--- src/rtl/ram_pkg.sv ---
`default_nettype none
// ============================================================================
// Module   : ram_pkg
// Purpose  : Command-word layout and opcodes shared by the SPI-slave byte RAM.
// Revision : 1.0 - initial release
// ============================================================================
package ram_pkg;

  localparam int CMD_W = 10;

  typedef enum logic [1:0] {
    CMD_WR_ADDR = 2'b00,
    CMD_WR_DATA = 2'b01,
    CMD_RD_ADDR = 2'b10,
    CMD_RD_DATA = 2'b11
  } cmd_e;

endpackage
`default_nettype wire

--- src/rtl/ram.sv ---
`default_nettype none
// ============================================================================
// Module   : ram
// Purpose  : Single-port byte RAM behind the SPI slave. Decodes 10-bit command
//            words into address/data writes and registered reads.
//            Build option: define RAM_WR_ACK_EN to echo WR_DATA payloads on
//            dout with a one-cycle tx_valid acknowledge.
// Revision : 1.0 - initial release
// ============================================================================
module ram
  import ram_pkg::*;
#(
  parameter int MEM_DEPTH = 256,
  parameter int ADDR_SIZE = 8
) (
  input  logic             clk,
  input  logic             rst_n,
  input  logic [CMD_W-1:0] din,
  input  logic             rx_valid,
  output logic [7:0]       dout,
  output logic             tx_valid
);

  localparam int c_IDX_W = (MEM_DEPTH > 1) ? $clog2(MEM_DEPTH) : 1;

  logic [7:0] mem [0:MEM_DEPTH-1];

  logic [ADDR_SIZE-1:0] wr_addr_q, wr_addr_d;
  logic [ADDR_SIZE-1:0] rd_addr_q, rd_addr_d;
  logic [7:0]           dout_q, dout_d;
  logic                 tx_valid_q, tx_valid_d;

  cmd_e                 w_cmd;
  logic [7:0]           w_payload;
  logic [c_IDX_W-1:0]   w_wr_idx;
  logic [c_IDX_W-1:0]   w_rd_idx;
  logic                 w_wr_in_range;
  logic                 w_rd_in_range;
  logic                 w_mem_we;
  logic [7:0]           w_rd_data;

  assign w_cmd     = cmd_e'(din[CMD_W-1 -: 2]);
  assign w_payload = din[7:0];
  assign w_wr_idx  = c_IDX_W'(wr_addr_q);
  assign w_rd_idx  = c_IDX_W'(rd_addr_q);

  // Range checks only exist when the address space exceeds the array.
  generate
    if (MEM_DEPTH >= (1 << ADDR_SIZE)) begin : g_full_map
      assign w_wr_in_range = 1'b1;
      assign w_rd_in_range = 1'b1;
    end else begin : g_partial_map
      assign w_wr_in_range = (int'(wr_addr_q) < MEM_DEPTH);
      assign w_rd_in_range = (int'(rd_addr_q) < MEM_DEPTH);
    end
  endgenerate

  assign w_rd_data = w_rd_in_range ? mem[w_rd_idx] : 8'h00;

  always_comb begin
    wr_addr_d  = wr_addr_q;
    rd_addr_d  = rd_addr_q;
    dout_d     = dout_q;
    tx_valid_d = 1'b0;
    w_mem_we   = 1'b0;
    if (rx_valid) begin
      case (w_cmd)
        CMD_WR_ADDR: wr_addr_d = ADDR_SIZE'(w_payload);
        CMD_WR_DATA: begin
          w_mem_we = w_wr_in_range;
`ifdef RAM_WR_ACK_EN
          dout_d     = w_payload;
          tx_valid_d = 1'b1;
`endif
        end
        CMD_RD_ADDR: rd_addr_d = ADDR_SIZE'(w_payload);
        CMD_RD_DATA: begin
          dout_d     = w_rd_data;
          tx_valid_d = 1'b1;
        end
      endcase
    end
  end

  always_ff @(posedge clk or negedge rst_n) begin
    if (!rst_n) begin
      wr_addr_q  <= '0;
      rd_addr_q  <= '0;
      dout_q     <= 8'h00;
      tx_valid_q <= 1'b0;
    end else begin
      wr_addr_q  <= wr_addr_d;
      rd_addr_q  <= rd_addr_d;
      dout_q     <= dout_d;
      tx_valid_q <= tx_valid_d;
    end
  end

  // Array is deliberately outside the reset domain so contents survive rst_n.
  always_ff @(posedge clk) begin
    if (w_mem_we) begin
      mem[w_wr_idx] <= w_payload;
    end
  end

  assign dout     = dout_q;
  assign tx_valid = tx_valid_q;

endmodule
`default_nettype wire

--- config.mk ---
export PLATFORM = ihp-sg13g2
export DESIGN_NAME = ram
export DESIGN_NICKNAME = d
export VERILOG_FILES = /design/src/rtl/ram_pkg.sv /design/src/rtl/ram.sv
export SDC_FILE = /design/constraint.sdc
export NUM_CORES = 2
export LEC_CHECK = 0
export ABC_AREA = 1
export BUFFER_PORTS_ARGS = -buffer_cell sg13g2_buf_4
export CAP_MARGIN = 10
export CORE_MARGIN = 30
export CORE_UTILIZATION = 55
export CTS_CLUSTER_DIAMETER = 80
export DETAILED_ROUTE_END_ITERATION = 12
export GPL_TIMING_DRIVEN = 0
export PLACE_DENSITY = 0.73
export SYNTH_ARGS = -nofsm -noshare
export SYNTH_HDL_FRONTEND = slang
export SYNTH_SLANG_ARGS = --single-unit
--- constraint.sdc ---
create_clock -name clk -period 1.6 [get_ports clk]
set_clock_uncertainty 0.1 [all_clocks]
set_input_delay 0.16 -clock clk [delete_from_list [all_inputs] [get_ports clk]]
set_output_delay 0.16 -clock clk [all_outputs]
set_load 0.05 [all_outputs]
[Yosys cells after proc, flatten, opt, wreduce, memory -nomap -nowiden]
Memories as Yosys holds them, arrays and structs flattened. A register that Yosys moved wholly into a read port is not among the register bits.
Index checks and enable logic that the tools add are counted.
Word-level totals
  output and inout bits: 9
  bits in writable memories: 2048
  register bits after elaboration: 17
  memories kept: 1
  input port bits: 13
  logic and storage cells: 18
Memories
  mem: words 256, width 8, rd ports 1, clocked after Yosys merged registers in 1, write ports 1, line ram.sv:26  | logic [7:0] mem [0:MEM_DEPTH-1];
Cells by class
  reduce and logical (&&, ||, !) cells: 5
  multiplexer cells: 6
  equality and inequality tests: 3
Operators with widths (count)
  $mux 1: 6
  $reduce_and 2->1: 3
  $eq 2x2->1 const B: 2
  $eq 2x1->1 const B: 1
  $logic_not 2->1: 1
  $logic_not 1->1: 1

[Depth between registers and ports, before layout]
  depth after elaboration: 5
  gate-level depth with buffers: 18

[Least setup slack after synthesis]
OpenSTA, ideal clock, no wires.
  path type: flip-flop to flip-flop
  start: register rd_addr_q[2]
  end: register dout_q[3] (netlist: dout[3]) (read register of mem)
  slack: 141 ps
  cell stages (with the launch flop): 17
  arrival: 1241 ps
  library setup time: 118 ps
  data required time: 1382 ps
  buffers on the path: 5
  clock period less this slack: 1459 ps
  cells stage by stage: dfrbpq_1 > buf_16 > inv_16 > buf_16 > buf_16 > buf_16 > buf_16 > nor3_2 > nand2b_1 > nand2_2 > nand2_1 > nand3_1 > nand3_1 > nand3_1 > nand3_1 > nand3_1 > nand2_2
RTL lines
  start: declaration: line ram.sv:29  | logic [ADDR_SIZE-1:0] rd_addr_q, rd_addr_d;
  start signal: assignment: line ram.sv:93  | rd_addr_q <= rd_addr_d;
  end: declaration: line ram.sv:30  | logic [7:0] dout_q, dout_d;

==> results_dict.tcl <==
set metrics [dict create \
    p_total_mw 162.1 \
    synth-simple-area-share 0.2276 \
    hpwl_um 793800 \
    metal2Wirelength_um 300700 \
    metal3_wirelength_um 388400 \
    ys_seq_elements 2073 \
    worst_pin_slew_ns 0.7912 \
    clk_latency_ns 0.49 \
    p_per_area_nw_per_um2 644.5 \
    wl_um 1039000 \
    post-route-drc-count 0 \
    numPortBuffers 20 \
    firstDrtPassIters 9 \
    r2r_slack_ns -1.59 \
    outcome "finished with violations" \
    cts_tree "done" \
    maxCapViolCount 0 \
    clk_pin_slew_ns 0.03 \
    layout.nets 15780 \
    wl_per_cell_um 65.37 \
    violations "max-fanout violations, negative setup slack" \
    grt-ovfl-total 0 \
    crit_buf_inv 10 \
    ioPinCount 22 \
    period_share 1.991 \
    fp.dieW_um 660.8 \
    die_area_um2 436700 \
    cp_common_cell "nand3_1" \
    grt_max_degree 17 \
    synth_xor_xnor_area_share 0 \
    r2r_cells 20 \
    min_period_ns 3.186 \
    route.metal4.wl_um 259000 \
    top_layer "Metal5" \
    ys_types 26 \
    worst_setup_path_start_kind "flip-flop" \
    cts_max_level 6 \
    drtIter0Drc 24000 \
    hold_viol 0 \
    holdCritPathClass "in -> reg" \
    fp.coreArea_um2 358600 \
    synth_area_leaders "dfrbpq_1, o21ai_1, nand2_1, nand3_1, buf_8" \
    synth_ff_type "dfrbpq_1" \
    max-clock-path-buffers 4 \
    initial_utilization 0.5536 \
    p_leak_nw 8802 \
    fin_hold_ws_ns 0.1801 \
    crit_family "simple AND/OR/NAND/NOR gates" \
    finalSetupViolCount 1881 \
    syn_inst 12210 \
    irDropWorstVdd_mv 25.26 \
    slew_violations 0 \
    cts_inserted_buffers 343 \
    netlist_area_um2 198600 \
    area_delta_synth_final_pct 26.68 \
    antenna_found_initial 54 \
    nWellTaps 0 \
    crit_chain "buf_16, inv_16, buf_16, buf_16, buf_1, buf_8, buf_16, buf_8, buf_8, buf_4, o21ai_1, o21ai_1, nand3_1, nand2_2, nand2_1, nand3_1, nand3_1, nand3_1, nand3_1, nand2_2" \
    drive_gt1_frac 0.1476 \
    path_class "reg -> reg" \
    via_count 124200 \
    cts_root_buffer "buf_16" \
    synth_comb_area_leader "simple AND/OR/NAND/NOR gates" \
    critPathMaxFanout 8 \
    cts_sinks 2073 \
    grt_pass1_vias 102400 \
    yosysTopAreaCellShare 0.5115 \
    synth_compound_area_frac 0.1299 \
    gp_congestion 0.7175 \
    grtUsageTotal 0.2930 \
    worst_path_max_delay_cell "nand3_1" \
    fanout_violations 21 \
    yosysSeqAreaShare 0.5115 \
    max_freq_mhz 313.9 \
    final.setup.tns_ns -408.58 \
    avgSynthCellArea_um2 16.27 \
    holdPathStages 5 \
    yosysWarnings 1 \
    die_h_um 660.8 \
    slew_headroom 0.6845 \
    arrival_ns 3.44 \
    grt_pass1_wl_um 1279000 \
    path_depth 20 \
    cp.required_ns 1.85 \
    num_rows 158 \
    finalWorstSetupSlack_ns -1.586 \
    end_kind "flip-flop" \
    post-place-ws_ns -3.953 \
    critPathMaxStageDelay_ns 0.44 \
    synth_top_cell_by_area "dfrbpq_1" \
    routed_via_density 7.816 \
    drt.antenna.violating_nets 0 \
    final_core_util 0.7014 \
    rsz0062_at_grt "true" \
    muxShareOfSynthArea 0 \
]
sequential cells by signal, indices dropped and copies added (netlist names):
name,cells
rd_addr_q,8
tx_valid,1
w_wr_idx,8
mem,2048
dout,8
synthesized netlist by cell type, types with 44 or more instances:
library cell  number
nand3_1         1277
nor3_1            46
dfrbpq_1        2073
buf_1            248
buf_16            81
inv_1            481
o21ai_1         2410
nor2_1           226
buf_2             44
buf_8            450
nand2_1         2971
buf_4            472
nand3b_1         130
a21oi_1          419
nand2b_1         609
nand2_2          208
worst paths after layout:
path,startpoint,to
setup / recovery,rd_addr_q[0],dout[3]
hold / removal,rx_valid,dout[6]
setup reg to reg,rd_addr_q[0],dout[3]
hold reg to reg,mem[250][7],mem[250][7]
max in group asynchronous,rst_n,rd_addr_q[3]
min in group asynchronous,rst_n,dout[2]
worst min-delay path: stages:
cell	delay (ns)
buf_4	0.06
nand3_1	0.21
buf_2	0.16
nand2_1	0.06
nand2_2	0.04
metrics by stage:
step / std cells / cell area [um^2]
2_1_floorplan: 14250 / 213400
3_3_place_gp: 14270 / 213700
3_5_place_dp: 15220 / 220600
4_1_cts: 15720 / 247100
5_1_grt: 15840 / 251300
6_report: 15890 / 251500
per-layer routing:
metal	track usage	vias to the layer above
Metal5	0.04942	-
Metal4	0.1881	5797
Metal3	0.4403	16070
Metal2	0.5131	55250
Metal1	-	47080
layout by cell type (no fill, tap or decap), types with 4 or more instances in the layout:
cell / n
buf_2: 124
nor3_2: 13
antennanp: 94
nor2_1: 212
dfrbpq_1: 2064
dfrbpq_2: 9
nand3b_1: 130
a21oi_1: 411
nand2_1: 2947
buf_16: 652
o21ai_1: 2410
inv_1: 483
nor3_1: 43
buf_8: 657
buf_1: 803
nand2b_1: 608
a21oi_2: 13
inv_2: 4
a21o_1: 4
nand3_1: 1277
nand2_2: 232
tiehi: 2048
and2_1: 19
nor2_2: 27
buf_4: 590
power by group:
part	switching [mW]	internal, mW	total (mW)
clock network	17.9	33.1	51.0
logic	26.6	11.0	37.6
registers	0.777	72.7	73.5
cell families after synthesis:
| logic type | after synthesis |
|---|---|
| compound gates | 2838 |
| buf+inv | 1779 |
| flops | 2073 |
| other cells | 1 |
| simple gates | 5516 |
timing repair:
item	4_1_cts	5_1_grt
pin swaps	155	151
setup buffers	127	86
hold endpoints to repair	12	0
endpoints found under the setup margin	1935	1967
hold buffers	3	0
gates resized for setup	1329	361
final cells by class:
class / count / area [um^2]
fill: 16050 / 107100
sequential: 2073 / 101600
multi-input combinational: 8354 / 71190
buffer: 1285 / 25950
timing repair buffer: 1180 / 18190
clock buffer: 364 / 16490
tie: 2048 / 14860
inverter: 484 / 2713
antenna: 94 / 511.7
clock inverter: 8 / 47.17
Power figures use the tool's default switching activity.
